### src/rtl/clk_en_divider.sv
// Multi-channel clock-enable divider: per-channel runtime ratio, one-cycle enable
// pulse and registered near-50% divided waveform, phase-aligned restart and lock flag.

module clk_en_divider_ch #(
    parameter int DIV_W   = 16,
    parameter int DIV_RST = 10
) (
    input  logic             clk,
    input  logic             rst,
    input  logic             en,
    input  logic             load,
    input  logic [DIV_W-1:0] div_in,
    output logic             ce,
    output logic             clk_o
);
    localparam logic [DIV_W-1:0] RST_N = DIV_W'(DIV_RST);
    localparam logic [DIV_W-1:0] RST_P = DIV_W'(DIV_RST - 1);
    localparam logic [DIV_W-1:0] ONE   = DIV_W'(1);

    logic [DIV_W-1:0] n_q, n_d;
    logic [DIV_W-1:0] p_q, p_d;
    logic             ce_q, ce_d;
    logic             clk_q, clk_d;
    logic [DIV_W-1:0] p_inc;
    logic [DIV_W-1:0] n_new;

    always_ff @(posedge clk or posedge rst) begin
        if (rst) begin
            n_q   <= RST_N;
            p_q   <= RST_P;
            ce_q  <= 1'b0;
            clk_q <= 1'b0;
        end else begin
            n_q   <= n_d;
            p_q   <= p_d;
            ce_q  <= ce_d;
            clk_q <= clk_d;
        end
    end

    always_comb begin
        n_d   = n_q;
        p_d   = p_q;
        ce_d  = 1'b0;
        clk_d = clk_q;
        p_inc = (p_q == n_q - ONE) ? '0 : p_q + ONE;
        n_new = (div_in == '0) ? ONE : div_in;
        if (load) begin
            // Restart presents phase 0 of the new ratio on the load edge itself.
            n_d   = n_new;
            p_d   = '0;
            ce_d  = en;
            clk_d = (n_new >> 1) != '0;
        end else if (en) begin
            p_d   = p_inc;
            ce_d  = (p_inc == '0);
            clk_d = p_inc < (n_q >> 1);
        end
    end

    assign ce    = ce_q;
    assign clk_o = clk_q;
endmodule

module clk_en_divider #(
    parameter int NUM_CH   = 3,
    parameter int DIV_W    = 16,
    parameter int DIV_RST  = 10,
    parameter int LOCK_DLY = 16
) (
    input  logic                    clk,
    input  logic                    rst,
    input  logic                    en,
    input  logic [NUM_CH*DIV_W-1:0] div_cfg,
    input  logic                    cfg_load,
    output logic [NUM_CH-1:0]       ce_out,
    output logic [NUM_CH-1:0]       clk_out,
    output logic                    locked
);
    localparam int LCK_W = $clog2(LOCK_DLY + 1);
    localparam logic [LCK_W-1:0] LCK_MAX = LCK_W'(LOCK_DLY);

    logic [LCK_W-1:0] lck_cnt_q, lck_cnt_d;
    logic             locked_q, locked_d;

    genvar gi;
    generate
        for (gi = 0; gi < NUM_CH; gi++) begin : g_ch
            clk_en_divider_ch #(
                .DIV_W  (DIV_W),
                .DIV_RST(DIV_RST)
            ) u_ch (
                .clk   (clk),
                .rst   (rst),
                .en    (en),
                .load  (cfg_load),
                .div_in(div_cfg[gi*DIV_W +: DIV_W]),
                .ce    (ce_out[gi]),
                .clk_o (clk_out[gi])
            );
        end
    endgenerate

    always_ff @(posedge clk or posedge rst) begin
        if (rst) begin
            lck_cnt_q <= '0;
            locked_q  <= 1'b0;
        end else begin
            lck_cnt_q <= lck_cnt_d;
            locked_q  <= locked_d;
        end
    end

    // The load edge itself does not count toward lock; counting starts on the next en edge.
    always_comb begin
        lck_cnt_d = lck_cnt_q;
        locked_d  = locked_q;
        if (cfg_load) begin
            lck_cnt_d = '0;
            locked_d  = 1'b0;
        end else if (en) begin
            if (lck_cnt_q != LCK_MAX)
                lck_cnt_d = lck_cnt_q + LCK_W'(1);
            locked_d = (lck_cnt_d == LCK_MAX);
        end
    end

    assign locked = locked_q;
endmodule

### config.mk
export PLATFORM = asap7
export DESIGN_NAME = clk_en_divider
export DESIGN_NICKNAME = d
export VERILOG_FILES = /design/src/rtl/clk_en_divider.sv
export SDC_FILE = /design/constraint.sdc
export NUM_CORES = 1
export LEC_CHECK = 0
export BUFFER_PORTS_ARGS = -buffer_cell BUFx2_ASAP7_75t_R
export CORE_UTILIZATION = 45
export CORNER = TC
export CTS_CLUSTER_SIZE = 12
export DETAILED_ROUTE_END_ITERATION = 8
export GPL_TIMING_DRIVEN = 0
export PLACE_DENSITY = 0.63
export SLEW_MARGIN = 40
export SYNTH_ARGS = -nofsm -noshare
export SYNTH_HDL_FRONTEND = slang
export SYNTH_HIERARCHICAL = 1
export SYNTH_MINIMUM_KEEP_SIZE = 0
export SYNTH_SLANG_ARGS = --single-unit
### constraint.sdc
# times in ps, capacitances in fF
create_clock -name clk -period 1370 [get_ports clk]
set_input_delay 137 -clock clk [delete_from_list [all_inputs] [get_ports clk]]
set_output_delay 137 -clock clk [all_outputs]
set_load 1 [all_outputs]
### asap7_excerpts/config.mk
# Some lines of asap7/config.mk
# A value set with ?= is a default, which the design's own settings replace.
export DONT_USE_CELLS          = *x1p*_ASAP7* *xp*_ASAP7*
export DONT_USE_CELLS          += SDF* ICG*
export IO_PLACER_H             ?= M4
export IO_PLACER_V             ?= M5
export MIN_ROUTING_LAYER       ?= M2
export MIN_CLK_ROUTING_LAYER   ?= M4
export MAX_ROUTING_LAYER       ?= M7
### asap7_excerpts/tech.lef
# Some lines of asap7/lef/asap7_tech_1x_201209.lef
LAYER M1
  TYPE ROUTING ;
  DIRECTION VERTICAL ;
  PITCH 0.036 ;
  WIDTH 0.018 ;
END M1
LAYER M2
  TYPE ROUTING ;
  DIRECTION HORIZONTAL ;
  WIDTH 0.018 ;
  PITCH 0.045 0.036 ;
END M2
LAYER M3
  TYPE ROUTING ;
  DIRECTION VERTICAL ;
  PITCH 0.036 ;
  WIDTH 0.018 ;
END M3
LAYER M4
  TYPE ROUTING ;
  DIRECTION HORIZONTAL ;
  PITCH 0.048 ;
  WIDTH 0.024 ;
END M4
LAYER M5
  TYPE ROUTING ;
  DIRECTION VERTICAL ;
  PITCH 0.048 ;
  WIDTH 0.024 ;
END M5
LAYER M6
  TYPE ROUTING ;
  DIRECTION HORIZONTAL ;
  PITCH 0.064 ;
  WIDTH 0.032 ;
END M6
LAYER M7
  TYPE ROUTING ;
  DIRECTION VERTICAL ;
  PITCH 0.064 ;
  WIDTH 0.032 ;
  TYPE ROUTING ;
  DIRECTION VERTICAL ;
END M7
# Some lines of asap7/lef/asap7sc7p5t_28_R_1x_220121a.lef
SITE asap7sc7p5t
  CLASS CORE ;
  SIZE 0.054 BY 0.270 ;
END asap7sc7p5t
### asap7_excerpts/setRC.tcl
# Some lines of asap7/setRC.tcl
# kohm/um and fF/um, for estimates until the routed wires are extracted.
set_layer_rc -layer M2 -resistance 4.62311E-02 -capacitance 1.84542E-01
set_layer_rc -layer M3 -resistance 3.63251E-02 -capacitance 1.53955E-01
set_layer_rc -layer M4 -resistance 2.03083E-02 -capacitance 1.89434E-01
set_layer_rc -layer M5 -resistance 1.93005E-02 -capacitance 1.71593E-01
set_layer_rc -layer M6 -resistance 1.18619E-02 -capacitance 1.76146E-01
set_layer_rc -layer M7 -resistance 1.25311E-02 -capacitance 1.47030E-01
set_wire_rc -signal -resistance 3.23151E-02 -capacitance 1.73323E-01
set_wire_rc -clock -resistance 5.13971E-02 -capacitance 1.44549E-01
### asap7_excerpts/cells.lib
/* An excerpt, not the whole library; the values are those that the flow read. Cells: for some kinds
   of gate, the type with the most total area after synthesis of run 1. Some cells of the worst
   setup path after layout of run 1 are included. Delay tables are given for some arcs of that path.
   Of an arc's conditions, only those that set its delay on the path are kept. Further tables are
   examples, with their first few index points only. All files have the units and conditions of the
   first. Everything else is left out. */
/* asap7/lib/NLDM/asap7sc7p5t_AO_RVT_TT_nldm_211120.lib.gz */
library (asap7sc7p5t_AO_RVT_TT_nldm_211120) {
  delay_model : table_lookup;
  capacitive_load_unit (1,ff);
  leakage_power_unit : "1pW";
  time_unit : "1ps";
  voltage_unit : "1V";
  nom_temperature : 25;
  nom_voltage : 0.7;
  operating_conditions (PVT_0P7V_25C) {
    process : 1;
    temperature : 25;
    voltage : 0.7;
  }
  cell (AO21x1_ASAP7_75t_R) {
    area : 0.08748;
    leakage_power () {
      value : 121.333;
    }
    pin (Y) {
      direction : output;
      function : "(A1 * A2) + (B)";
    }
    pin (A1) {
      direction : input;
      capacitance : 0.556025;
      rise_capacitance : 0.556025;
      fall_capacitance : 0.547479;
    }
    pin (A2) {
      direction : input;
      capacitance : 0.57002;
      rise_capacitance : 0.57002;
      fall_capacitance : 0.56961;
    }
    pin (B) {
      direction : input;
      capacitance : 0.570737;
      rise_capacitance : 0.56451;
      fall_capacitance : 0.570737;
    }
  }
}
/* asap7/lib/NLDM/asap7sc7p5t_OA_RVT_TT_nldm_211120.lib.gz */
library (asap7sc7p5t_OA_RVT_TT_nldm_211120) {
  power_lut_template (power_template_7x7_x1) {
    variable_1 : input_transition_time;
    variable_2 : total_output_net_capacitance;
  }
  cell (OA21x2_ASAP7_75t_R) {
    area : 0.10206;
    leakage_power () {
      value : 177.822;
    }
    pin (Y) {
      direction : output;
      function : "(A1 * B) + (A2 * B)";
      internal_power () {
        related_pin : "B";
        when : "(!A1 * A2)";
        rise_power (power_template_7x7_x1) {
          index_1 ("5, 10, 20");
          index_2 ("1.44, 2.88");
          values ( \
            "0.171632, 0.179926", \
            "0.167973, 0.176017", \
            "0.163838, 0.167562" \
          );
        }
      }
    }
    pin (A1) {
      direction : input;
      capacitance : 0.554684;
      rise_capacitance : 0.547145;
      fall_capacitance : 0.554684;
    }
    pin (A2) {
      direction : input;
      capacitance : 0.584891;
      rise_capacitance : 0.583924;
      fall_capacitance : 0.584891;
    }
    pin (B) {
      direction : input;
      capacitance : 0.572654;
      rise_capacitance : 0.572654;
      fall_capacitance : 0.565111;
    }
  }
}
/* asap7/lib/NLDM/asap7sc7p5t_SEQ_RVT_TT_nldm_220123.lib */
library (asap7sc7p5t_SEQ_RVT_TT_nldm_220123) {
  power_lut_template (passive_power_template_7x1) {
    variable_1 : input_transition_time;
  }
  cell (DFFASRHQNx1_ASAP7_75t_R) {
    area : 0.37908;
    leakage_power () {
      value : 288.555;
    }
    pin (QN) {
      direction : output;
      function : "IQN";
    }
    pin (CLK) {
      direction : input;
      capacitance : 0.462899;
      rise_capacitance : 0.462899;
      fall_capacitance : 0.461096;
      internal_power () {
        when : "(!D * !RESETN * !SETN * !QN)";
        rise_power (passive_power_template_7x1) {
          index_1 ("5, 10");
          values ( \
            "0.267014, 0.264108" \
          );
        }
      }
    }
    pin (D) {
      direction : input;
      capacitance : 0.561679;
      rise_capacitance : 0.561679;
      fall_capacitance : 0.558755;
    }
    pin (RESETN) {
      direction : input;
      capacitance : 0.73979;
      rise_capacitance : 0.73979;
      fall_capacitance : 0.737324;
    }
    pin (SETN) {
      direction : input;
      capacitance : 1.07945;
      rise_capacitance : 1.07724;
      fall_capacitance : 1.07945;
    }
    ff (IQN,IQNN) {
      clear : "!SETN";
      clocked_on : "CLK";
      next_state : "!D";
      preset : "!RESETN";
    }
  }
}
/* asap7/lib/NLDM/asap7sc7p5t_SIMPLE_RVT_TT_nldm_211120.lib.gz */
library (asap7sc7p5t_SIMPLE_RVT_TT_nldm_211120) {
  lu_table_template (delay_template_7x7_x1) {
    variable_1 : input_net_transition;
    variable_2 : total_output_net_capacitance;
  }
  cell (NAND2x1_ASAP7_75t_R) {
    area : 0.08748;
    leakage_power () {
      value : 91.2355;
    }
    pin (Y) {
      direction : output;
      function : "(!A) + (!B)";
    }
    pin (A) {
      direction : input;
      capacitance : 0.990183;
      rise_capacitance : 0.990183;
      fall_capacitance : 0.953971;
    }
    pin (B) {
      direction : input;
      capacitance : 0.990331;
      rise_capacitance : 0.988843;
      fall_capacitance : 0.990331;
    }
  }
  cell (OR5x1_ASAP7_75t_R) {
    area : 0.11664;
    pin (Y) {
      direction : output;
      function : "(A) + (B) + (C) + (D) + (E)";
      timing () {
        related_pin : "D";
        timing_sense : positive_unate;
        timing_type : combinational;
        cell_fall (delay_template_7x7_x1) {
          index_1 ("5, 10, 20, 40, 80, 160, 320");
          index_2 ("0.72, 1.44, 2.88, 5.76, 11.52, 23.04, 46.08");
          values ( \
            "44.6908, 49.2115, 56.4954, 68.3549, 88.8618, 127.063, 201.907", \
            "45.8259, 50.3696, 57.6235, 69.4994, 90.048, 128.197, 203.048", \
            "47.8468, 52.3726, 59.6515, 71.5095, 92.0576, 130.219, 205.047", \
            "51.3961, 55.9351, 63.1926, 75.0521, 95.6129, 133.757, 208.621", \
            "56.8545, 61.5112, 68.937, 80.9289, 101.544, 139.736, 214.59", \
            "64.6444, 69.4907, 77.1637, 89.4684, 110.467, 149.096, 224.027", \
            "76.0607, 81.3462, 89.5397, 102.439, 123.923, 162.694, 238.036" \
          );
        }
      }
    }
    pin (A) {
      direction : input;
      capacitance : 0.516661;
      rise_capacitance : 0.516661;
      fall_capacitance : 0.515297;
    }
    pin (B) {
      direction : input;
      capacitance : 0.469667;
      rise_capacitance : 0.458156;
      fall_capacitance : 0.469667;
    }
    pin (C) {
      direction : input;
      capacitance : 0.468006;
      rise_capacitance : 0.456165;
      fall_capacitance : 0.468006;
    }
    pin (D) {
      direction : input;
      capacitance : 0.468636;
      rise_capacitance : 0.457041;
      fall_capacitance : 0.468636;
    }
    pin (E) {
      direction : input;
      capacitance : 0.505944;
      rise_capacitance : 0.493509;
      fall_capacitance : 0.505944;
    }
  }
  cell (XNOR2x2_ASAP7_75t_R) {
    area : 0.16038;
    pin (Y) {
      direction : output;
      function : "(A * B) + (!A * !B)";
      timing () {
        related_pin : "A";
        timing_sense : negative_unate;
        timing_type : combinational;
        when : "!B";
        cell_fall (delay_template_7x7_x1) {
          index_1 ("5, 10, 20, 40, 80, 160, 320");
          index_2 ("1.44, 2.88, 5.76, 11.52, 23.04, 46.08, 92.16");
          values ( \
            "33.7579, 37.3899, 43.3129, 53.5728, 72.7378, 110.312, 185.249", \
            "35.4331, 39.0641, 44.9863, 55.2455, 74.4097, 111.992, 186.924", \
            "38.5392, 42.1549, 48.0828, 58.3498, 77.499, 115.112, 190.009", \
            "43.2003, 46.8208, 52.7563, 63.0091, 82.1655, 119.729, 194.633", \
            "49.7252, 53.332, 59.2533, 69.5114, 88.6644, 126.248, 201.152", \
            "58.8622, 62.4794, 68.371, 78.6378, 97.7908, 135.354, 210.265", \
            "71.2935, 74.9309, 80.8722, 91.1712, 110.349, 147.915, 223.079" \
          );
        }
      }
    }
    pin (A) {
      direction : input;
      capacitance : 0.972655;
      rise_capacitance : 0.968393;
      fall_capacitance : 0.972655;
    }
    pin (B) {
      direction : input;
      capacitance : 0.940348;
      rise_capacitance : 0.940348;
      fall_capacitance : 0.83577;
    }
  }
}
# --- Use of the excerpt's cells after synthesis of run 1 ---
synth_cell_usage:
  columns: ["lib_cell", "n", "total_area_um2"]
  rows:
  - ["DFFASRHQNx1", 108, 40.941]
  - ["OA21x2", 103, 10.512]
  - ["AO21x1", 103, 9.010]
  - ["NAND2x1", 96, 8.398]
  - ["XNOR2x2", 43, 6.896]
  - ["OR5x1", 19, 2.216]
  - ["other types (41)", 783, 80.671]
  - ["total", 1255, 158.645]

# --- Worst setup path after layout of run 1, arc by arc ---
# Loads are pin plus wire capacitance. Wire resistance can move a delay away from a plain table lookup.
layout_path_start:
  path_type: "register to register"
  launch_clock_arrival_ps: 69.6
layout_path_arcs:
  columns: ["lib_cell", "arc", "edges", "input_wire_delay_ps", "input_transition_ps", "fanout", "load_fF", "cell_delay_ps", "t_out_ps"]
  rows:
  - ["DFFASRHQNx1", "CLK->QN", "rise->rise", 0.0, 31.7, 7, 5.69, 86.7, 156.3]
  - ["AND4x1", "C->Y", "rise->rise", 1.0, 64.5, 1, 1.28, 41.7, 199.0]
  - ["BUFx6f", "A->Y", "rise->rise", 0.1, 20.3, 9, 9.41, 24.2, 223.3]
  - ["AND3x2", "C->Y", "rise->rise", 1.0, 19.6, 3, 2.18, 33.3, 257.6]
  - ["XNOR2x2", "A->Y", "rise->fall", 0.1, 18.1, 1, 0.59, 35.8, 293.5]
  - ["OR5x1", "D->Y", "fall->fall", 0.0, 9.0, 2, 1.30, 49.2, 342.8]
  - ["OR4x1", "C->Y", "fall->fall", 0.1, 20.6, 2, 1.53, 43.6, 386.5]
  - ["BUFx3", "A->Y", "fall->fall", 0.1, 19.9, 10, 9.50, 31.6, 418.2]
  - ["BUFx2", "A->Y", "fall->fall", 1.5, 27.7, 10, 8.49, 38.9, 458.6]
  - ["AO21x1", "A1->Y", "fall->fall", 0.8, 34.9, 1, 0.96, 29.5, 488.9]
  - ["OA211x2", "B->Y", "fall->fall", 0.1, 11.9, 1, 1.00, 36.2, 525.2]
  - ["OA21x2", "A1->Y", "fall->fall", 0.1, 13.8, 1, 1.69, 26.5, 551.9]
  - ["OAI21x1", "A2->Y", "fall->rise", 0.4, 12.4, 1, 0.89, 12.9, 565.2]
layout_capture:
  arrival_ps: 565.3
  required_time_ps: 1423.5
  setup_slack_ps: 858.2

==> results of run 1 <==
==> worst min path at each step <==
stage	depth (start not counted)	startpoint	slack [ps]	endpoint
2_1_floorplan	1	g_ch[1].u_ch/p_q[13]	70	g_ch[1].u_ch/p_q[13]
3_5_place_dp	2	g_ch[2].u_ch/n_q[0]	73	g_ch[2].u_ch/n_q[0]
5_1_grt	2	rst	69	g_ch[2].u_ch/n_q[7]
4_1_cts	2	rst	71	g_ch[2].u_ch/n_q[7]
3_3_place_gp	2	g_ch[2].u_ch/n_q[0]	73	g_ch[2].u_ch/n_q[0]
6_report	2	g_ch[2].u_ch/n_q[0]	72	g_ch[2].u_ch/n_q[0]
==> per-layer routing <==
metal / share of wire / vias to the layer above / track usage
M1: - / 4765 / -
M7: 0 / - / 0
M6: 0 / 0 / 0
M4: 0.076 / 48 / 0.0190
M5: 0.011 / 0 / 0.0133
M3: 0.50 / 664 / 0.208
M2: 0.41 / 7083 / 0.251
==> metrics by stage <==
stage / area, µm² / hold WS (ps) / instances
after detailed placement: 173 / 73.2 / 1561
after global placement: 171 / 73.3 / 1555
after CTS: 174 / 71.4 / 1576
final: 174 / 72.4 / 1576
after global routing: 174 / 68.6 / 1576
after floorplan: 163 / 69.6 / 1359
==> state kept, by name (all words and copies together) (netlist names) <==
name and count:
g_ch.u_ch/ce 3, g_ch.u_ch/clk_o 3, g_ch.u_ch/n_q 48, g_ch.u_ch/p_q 48, lck_cnt_q 5, locked 1
==> cell usage after synthesis (all sizes together) (21+ instances only) <==
library cell  instances  area share
DFFASRHQN           108        0.26
BUF                 107       0.060
INV                 105       0.029
AO21                103       0.057
OA21                103       0.066
NAND2                96       0.053
AND3                 87       0.051
AND4                 51       0.033
XNOR2                47       0.048
AND2                 41       0.023
OR3                  41       0.023
NOR2                 39       0.022
OA211                32       0.024
OR4                  29       0.019
AOI21                27       0.020
OR2                  27       0.015
XOR2                 25       0.025
OAI21                21       0.015
==> tightest hold or removal path, delay by kind of cell, from the launching register on <==
family | cells | cell delay (ps)
buffers and inverters | 1 | 21
flip-flops | 1 | 60
AO/OA/AOI/OAI | 1 | 10
==> report_power, final <==
group          switching (mW)  total (mW)  leakage (nW)  internal (mW)
Combinational          0.0395      0.0736           120         0.0340
Clock                  0.0337      0.0508          1.78         0.0171
Sequential            0.00488      0.0758          17.8         0.0709
Total                  0.0781       0.200           140          0.122
==> layout make-up <==
class	count	area, µm²
clock inverters	3	0.277
clock buffers	12	1.24
tie cells	108	4.72
repair buffers	64	5.34
well taps	138	4.02
plain buffers	107	9.56
inverters	105	4.65
multi-input cells	931	103
fillers	1922	175
flip-flops and latches	108	40.9
==> cells by family (layout without fill, tap and decap cells) <==
family	after synthesis	in the layout	synth area share
simple gates	467	467	0.290
compound gates	387	387	0.284
buf+inv	212	291	0.0893
flops	108	108	0.258
xor+xnor	72	72	0.0732
fa+ha+maj	5	5	0.00414
other cells	4	108	0.00110
==> key figures, run 1 <==
Worst setup path
  • Kind of critical path: flip-flop to flip-flop
  • Reg2Reg Launch Point: g_ch[0].u_ch/n_q[5]
  • Critical path's top delay family: simple AND/OR/NAND/NOR gates
  • CP peak stage delay: 87 ps
  • CP Capture Type: flip-flop
  • Crit path to: g_ch[0].u_ch/clk_o
  • Crit path depth: 12
  • Worst Setup SP: g_ch[0].u_ch/n_q[5]
  • CP startpoint kind: flip-flop
  • Reg2Reg Depth: 12
  • CP Data Arrival Time: 565 ps
  • CP required: 1424 ps
  • Reg2Reg Setup Slack: 858 ps
  • Crit-path max FO: 10
  • Crit path cell chain: AND4x1, BUFx6f, AND3x2, XNOR2x2, OR5x1, OR4x1, BUFx3, BUFx2, AO21x1, OA211x2, OA21x2, OAI21x1
  • FF-to-FF End: g_ch[0].u_ch/clk_o
  • CP max stage cell: DFFASRHQNx1
  • Number of buffers and inverters on the critical path: 3

Floorplanning
  • I/O pins: 59
  • Core area: 349 µm²
  • Initial core utilization: 0.454
  • Die area: 432 µm²
  • Die width: 20.8 µm
  • Die height: 20.8 µm
  • Site Rows: 69

Pwr
  • Total power: 200 µW
  • Ratio of total power to cell area: 1150 nW/µm²
  • Pleak: 140 nW
  • Maximum vdd drop: 0.427 mV

Final layout
  • Final core occ: 0.499
  • Layout area overhead: 9.75%
  • Most frequent cells in the layout: BUFx2, DFFASRHQNx1, TIEHIx1
  • Commonest non-fill, non-tap cell in the layout: BUFx2
  • Fraction of layout cells with a size suffix above 1: 0.353
  • Diode count: 0
  • Final nets: 1486

Detailed routing
  • Wire length on M3: 1840 µm
  • Drt pass-1 iters: 4
  • Detail Route Antenna Nets: 0
  • Total number of vias: 12600
  • WL M2: 1490 µm
  • Wire per inst: 2.31 µm
  • Total wire length: 3640 µm
  • Remaining DRCs: 0
  • Initial DRC Count: 330
  • Via/cell ratio: 7.97
  • M4 WL: 278 µm

STA
  • Final WS setup: 858 ps
  • Max Clk Rate: 1.95 GHz
  • Final period util: 0.374
  • Hold Vio Cnt, Final: 0
  • Clock Skews: 5.95 ps
  • Post-route minimum period: 512 ps
  • Setup repair after global routing missed its margin: no
  • Actual slew at the worst max-slew pin: 87.5 ps
  • Relative slew slack: 0.727
  • TNS Setup: 0 ps
  • Final setup vio count: 0
  • Max Slew Vio Count: 0

Logic synthesis
  • Post-Syn Area: 159 µm²
  • Mean post-synth cell area: 0.126 µm²
  • Syn Inst Count: 1255
  • Synth Flop Type: DFFASRHQNx1
  • Synth Warn #: 35
  • Post-synth ARST share: 1.00
  • Register area share after synthesis: 0.258
  • Unique masters post-synth: 47
  • Post-synthesis sequential element count: 108

Clocking
  • CTS tree: built
  • Clock sink count: 108
  • Post-CTS Hold Buffers: 0
  • Setup bufs post-CTS: 0
  • CTS clk-pin slew, worst paths: 32 ps
  • Clock Tree Buf Depth: 2
  • Root buffer cell: BUFx4
  • Number of buffers created by CTS: 9
  • Post-cts resize count: 0
  • # H-tree levels: 3
  • Worst-Skew Late Latency: 71 ps

Placement
  • Pre-CTS worst setup slack: 862 ps
  • DPL Wire Length: 2800 µm
  • Routability cong.: 0.596
  • # port buffers: 58

Global route
  • Global-route wire length before repair: 5720 µm
  • Largest net degree at the start of global routing: 19
  • Total track usage: 0.101
  • Number of global-route vias before repair: 11200
  • Overflow after GRT: 0

Min path
  • Hold Path Class: flip-flop to flip-flop

Flow run
  • Max-Cap Viols: 0

Run status
  • Status: complete, no violations
(Power assumes the default switching activity.)
==> run 2: changes to the inputs <==
PLACE_DENSITY = 0.65   (was 0.63)
clock period = 440 ps   (was 1370 ps; I/O delays follow)
==> key figures, run 2 (same netlist as run 1, synthesis figures left out) <==
STA
  • Max Clk Rate: 2.12 GHz
  • Setup repair after global routing missed its margin: yes
  • Max Slew Vio Count: 0
  • Final WS setup: -31.9 ps
  • Relative slew slack: 0.486
  • Final period util: 1.07
  • Final hold slack: 6.57 ps
  • Post-route minimum period: 472 ps
  • Clock Skews: 5.65 ps
  • Actual slew at the worst max-slew pin: 165 ps
  • Final setup vio count: 1
  • Hold Vio Cnt, Final: 0

Min path
  • Hold Path Class: primary input to flip-flop

Floorplanning
  • Site Rows: 69
  • Die width: 20.8 µm
  • Core area: 349 µm²
  • Initial core utilization: 0.454
  • Die area: 432 µm²
  • I/O pins: 59
  • Die height: 20.8 µm

Pwr
  • Maximum vdd drop: 1.52 mV
  • Pleak: 159 nW
  • Ratio of total power to cell area: 3510 nW/µm²

Global route
  • Total track usage: 0.104
  • Global-route wire length before repair: 5850 µm
  • Overflow after GRT: 0
  • Largest net degree at the start of global routing: 35
  • Number of global-route vias before repair: 11400

Clocking
  • Clock Tree Buf Depth: 2
  • Worst-Skew Late Latency: 72 ps
  • Clock sink count: 108
  • Number of buffers created by CTS: 9
  • # H-tree levels: 3
  • CTS clk-pin slew, worst paths: 33 ps
  • CTS tree: built
  • Root buffer cell: BUFx4

Final layout
  • Final core occ: 0.533
  • Final nets: 1610
  • Top flop regs: g_ch.u_ch/n_q (48), g_ch.u_ch/p_q (48), lck_cnt_q (5)
  • Layout area overhead: 17.2%
  • Layout Cells excl Fill: 1700
  • Most frequent cells in the layout: BUFx2, DFFASRHQNx1, TIEHIx1
  • Fraction of layout cells with a size suffix above 1: 0.408
  • Diode count: 0
  • Commonest non-fill, non-tap cell in the layout: BUFx2

Placement
  • # port buffers: 58
  • DPL Wire Length: 2810 µm
  • Pre-CTS worst setup slack: -43.4 ps
  • Routability cong.: 0.585
  • Placed cells: 1559

Detailed routing
  • Via/cell ratio: 7.82
  • Drt pass-1 iters: 5
  • Detail Route Antenna Nets: 0
  • Initial DRC Count: 392
  • Wire per inst: 2.26 µm
  • Remaining DRCs: 0
  • Total wire length: 3840 µm
  • Total number of vias: 13300

Worst setup path
  • Worst Setup SP: g_ch[0].u_ch/n_q[4]
  • Reg2Reg Launch Point: g_ch[0].u_ch/n_q[4]
  • CP required: 495 ps
  • Kind of critical path: flip-flop to flip-flop
  • CP Capture Type: flip-flop
  • CP peak stage delay: 64 ps
  • Crit path cell chain: BUFx6f, AND4x1, BUFx6f, AND3x4, XNOR2x2, OR5x1, OR4x1, OA211x2, OR5x1, OA211x2, OA21x2, OAI21x1
  • CP Data Arrival Time: 527 ps
  • CP startpoint kind: flip-flop
  • Number of buffers and inverters on the critical path: 2
  • Crit path to: g_ch[0].u_ch/clk_o
  • Critical path's top delay family: simple AND/OR/NAND/NOR gates
  • Reg2Reg Depth: 12
  • Crit-path max FO: 8
  • Crit path depth: 12
  • FF-to-FF End: g_ch[0].u_ch/clk_o
  • Reg2Reg Setup Slack: -32 ps
  • CP max stage cell: DFFASRHQNx1

Run status
  • Status: finished, violations left
  • Violated checks: negative setup slack

Flow run
  • Max-Cap Viols: 0
==> run 2: power by group <==
group | switching (mW) | leakage, nW | internal, mW
combinational | 0.131 | 139 | 0.126
clock | 0.107 | 1.89 | 0.0527
sequential | 0.0150 | 17.8 | 0.221
total | 0.253 | 159 | 0.400
==> run 2: stage by stage <==
step	area (µm²)	total power, mW	setup TNS, ps
2_1_floorplan	163	0.431	-14.7
3_3_place_gp	172	0.466	-276
3_5_place_dp	173	0.470	-264
4_1_cts	181	0.639	-31.1
5_1_grt	186	0.676	-42.7
6_report	186	0.653	-31.9
==> run 2: area by class of cell <==
type                            count  area [µm²]
Buffer                            106        10.4
Sequential cell                   108        40.9
Multi-Input combinational cell    931         104
Clock inverter                      5       0.437
Timing Repair Buffer              189        15.6
Inverter                          105        4.65
Fill cell                        1868         163
Tie cell                          108        4.72
Tap cell                          138        4.02
Clock buffer                       10        1.12
==> run 2: worst min-delay path by stage <==
stage,cells after the start,end,startpoint
after CTS,4,g_ch[1].u_ch/n_q[0],div_cfg[16]
final,4,g_ch[1].u_ch/n_q[0],div_cfg[16]
after global placement,2,lck_cnt_q[3],rst
after global routing,3,g_ch[2].u_ch/n_q[7],div_cfg[39]
after floorplan,1,lck_cnt_q[0],rst
after detailed placement,2,g_ch[1].u_ch/p_q[2],rst
==> run 2: worst reg2reg max path, stage by stage (launching register included) <==
cell and delay, ps:
DFFASRHQNx1 64, BUFx6f 21, AND4x1 33, BUFx6f 23, AND3x4 30, XNOR2x2 35
OR5x1 41, OR4x1 50, OA211x2 42, OR5x1 38, OA211x2 38, OA21x2 27
OAI21x1 13
==> run 2: what timing repair did <==
action	in CTS	in global routing
gates resized for setup	17	18
hold endpoints to repair	65	2
pin swaps	9	17
cloned	2	2
hold buffers	52	2
setup buffers	22	47
endpoints found under the setup margin	24	14
==> run 2: metal layers <==
layer  track usage  up-vias  wire, µm
M1               -     5009         -
M2           0.260     7429      1510
M3           0.210      818      1900
M4          0.0220       40       382
M5          0.0132        0        41
M6               0        0         0
M7               0        -         0
==> run 3: changes to the inputs <==
CELL_PAD_IN_SITES_DETAIL_PLACEMENT = 0   (was unset)
CELL_PAD_IN_SITES_GLOBAL_PLACEMENT = 1   (was unset)
PLACE_DENSITY = 0.78   (was 0.65)
==> key figures, run 3 (same netlist as run 1, synthesis figures left out) <==
Pwr
  • Ratio of total power to cell area: 3520 nW/µm²
  • Total power: 660 µW
  • Maximum vdd drop: 1.46 mV
  • Pleak: 160 nW

Clocking
  • Clock Tree Buf Depth: 2
  • Worst-Skew Late Latency: 74 ps
  • Number of buffers created by CTS: 9
  • # H-tree levels: 3
  • Root buffer cell: BUFx4
  • Clock sink count: 108
  • CTS clk-pin slew, worst paths: 36 ps
  • CTS tree: built

Worst setup path
  • Reg2Reg Setup Slack: -34 ps
  • CP max stage cell: DFFASRHQNx1
  • CP required: 495 ps
  • Critical path's top delay family: simple AND/OR/NAND/NOR gates
  • Crit-path max FO: 7
  • FF-to-FF End: g_ch[0].u_ch/clk_o
  • Reg2Reg Depth: 13
  • Reg2Reg Launch Point: g_ch[0].u_ch/n_q[6]
  • CP Data Arrival Time: 529 ps
  • Number of buffers and inverters on the critical path: 3
  • Most frequent CP cell: BUFx6f
  • Kind of critical path: flip-flop to flip-flop
  • Crit path cell chain: BUFx6f, AND4x1, BUFx6f, AND3x4, XNOR2x2, OR5x1, OR4x1, BUFx6f, AO32x1, AO32x1, OA211x2, OA21x2, OAI21x1
  • Crit path depth: 13
  • CP startpoint kind: flip-flop
  • CP peak stage delay: 64 ps
  • CP Capture Type: flip-flop

Floorplanning
  • Site Rows: 69
  • I/O pins: 59
  • Die height: 20.8 µm
  • Die area: 432 µm²
  • Initial core utilization: 0.454
  • Die width: 20.8 µm
  • Core area: 349 µm²

Detailed routing
  • Drt pass-1 iters: 5
  • Total wire length: 3960 µm
  • Total number of vias: 13500
  • Wire length on M3: 1930 µm
  • Via/cell ratio: 7.82
  • Initial DRC Count: 302
  • M4 WL: 359 µm
  • Detail Route Antenna Nets: 0
  • Wire per inst: 2.30 µm
  • WL M2: 1600 µm
  • Remaining DRCs: 0

Placement
  • Routability cong.: 0.600
  • # port buffers: 58
  • DPL Wire Length: 2880 µm
  • Pre-CTS worst setup slack: -42.4 ps

Global route
  • Number of global-route vias before repair: 11500
  • Overflow after GRT: 0
  • Largest net degree at the start of global routing: 35
  • Global-route wire length before repair: 5970 µm
  • Total track usage: 0.107

Final layout
  • Diode count: 0
  • Commonest non-fill, non-tap cell in the layout: BUFx2
  • Final nets: 1632
  • Final core occ: 0.537
  • Fraction of layout cells with a size suffix above 1: 0.416
  • Layout area overhead: 18.2%
  • Top flop regs: g_ch.u_ch/n_q (48), g_ch.u_ch/p_q (48), lck_cnt_q (5)
  • Most frequent cells in the layout: BUFx2, DFFASRHQNx1, TIEHIx1

STA
  • Hold Vio Cnt, Final: 0
  • Post-route minimum period: 474 ps
  • Relative slew slack: 0.467
  • Final setup vio count: 1
  • Final period util: 1.08
  • TNS Setup: -33.9 ps
  • Setup repair after global routing missed its margin: yes
  • Max Clk Rate: 2.11 GHz
  • Max Slew Vio Count: 0
  • Final WS setup: -33.9 ps
  • Clock Skews: 6.05 ps
  • Final hold slack: 5.12 ps
  • Actual slew at the worst max-slew pin: 171 ps

Min path
  • Worst hold endpoint: g_ch[2].u_ch/n_q[14]
  • Startpoint of the worst hold path: div_cfg[46]
  • Hold Path Class: primary input to flip-flop
  • Hold Path Cell Cnt: 3

Run status
  • Status: finished, violations left
  • Violated checks: negative setup slack

Flow run
  • Max-Cap Viols: 0
[run 3: changes by cell type in the layout (fill, tap and decap cells not counted), sizes merged]
| cell | change |
|---|---|
| CKINVDC | +1 |
| BUF | +22 |
[run 3: metrics by stage]
stage | std cells | instance area [µm²]
5_1_grt | 1723 | 187
3_5_place_dp | 1559 | 172
4_1_cts | 1660 | 181
6_report | 1723 | 187
2_1_floorplan | 1359 | 163
3_3_place_gp | 1555 | 172
[run 3: worst reg2reg max path, stage by stage, from the launching register on]
cell and delay, ps:
DFFASRHQNx1 64, BUFx6f 21, AND4x1 34, BUFx6f 23
AND3x4 30, XNOR2x2 34, OR5x1 41, OR4x1 50
BUFx6f 26, AO32x1 29, AO32x1 31, OA211x2 33
OA21x2 27, OAI21x1 13
[run 3: repair_timing]
action                                  4_1_cts  5_1_grt
gates resized for setup                      13       18
setup buffers                                28       41
gates cloned                                  2        3
pin swaps                                     7       15
endpoints found under the setup margin       27       18
hold endpoints to repair                     75       19
hold buffers                                 55       19
[run 3: per-layer routing]
layer | GRT usage | share of wire
M7 | 0 | 0
M6 | 0 | 0
M4 | 0.0198 | 0.091
M2 | 0.267 | 0.40
M5 | 0.0183 | 0.016
M3 | 0.213 | 0.49
[run 3: area by class of cell]
class                      count  area (µm²)
sequential                   108        40.9
inverter                     105        4.65
tie                          108        4.72
clock buffer                  10       0.991
fill                        1918         162
timing repair buffer         210        17.1
buffer                       107        10.3
multi-input combinational    931         104
tap                          138        4.02
clock inverter                 6       0.889
[run 3: report_power, final]
group          total (mW)  internal (mW)  switching, mW
Sequential          0.235          0.221         0.0148
Clock               0.165         0.0493          0.116
Combinational       0.259          0.127          0.132
[run 3: worst max path at each step]
stage                         from  slack, ps                  to
6_report       g_ch[0].u_ch/n_q[6]        -34  g_ch[0].u_ch/clk_o
5_1_grt        g_ch[0].u_ch/n_q[1]        -43  g_ch[0].u_ch/clk_o
4_1_cts        g_ch[0].u_ch/n_q[6]        -30  g_ch[0].u_ch/clk_o
3_5_place_dp   g_ch[0].u_ch/n_q[5]        -42  g_ch[0].u_ch/clk_o
3_3_place_gp   g_ch[0].u_ch/n_q[5]        -43  g_ch[0].u_ch/clk_o
2_1_floorplan  g_ch[0].u_ch/n_q[5]        -15  g_ch[0].u_ch/clk_o
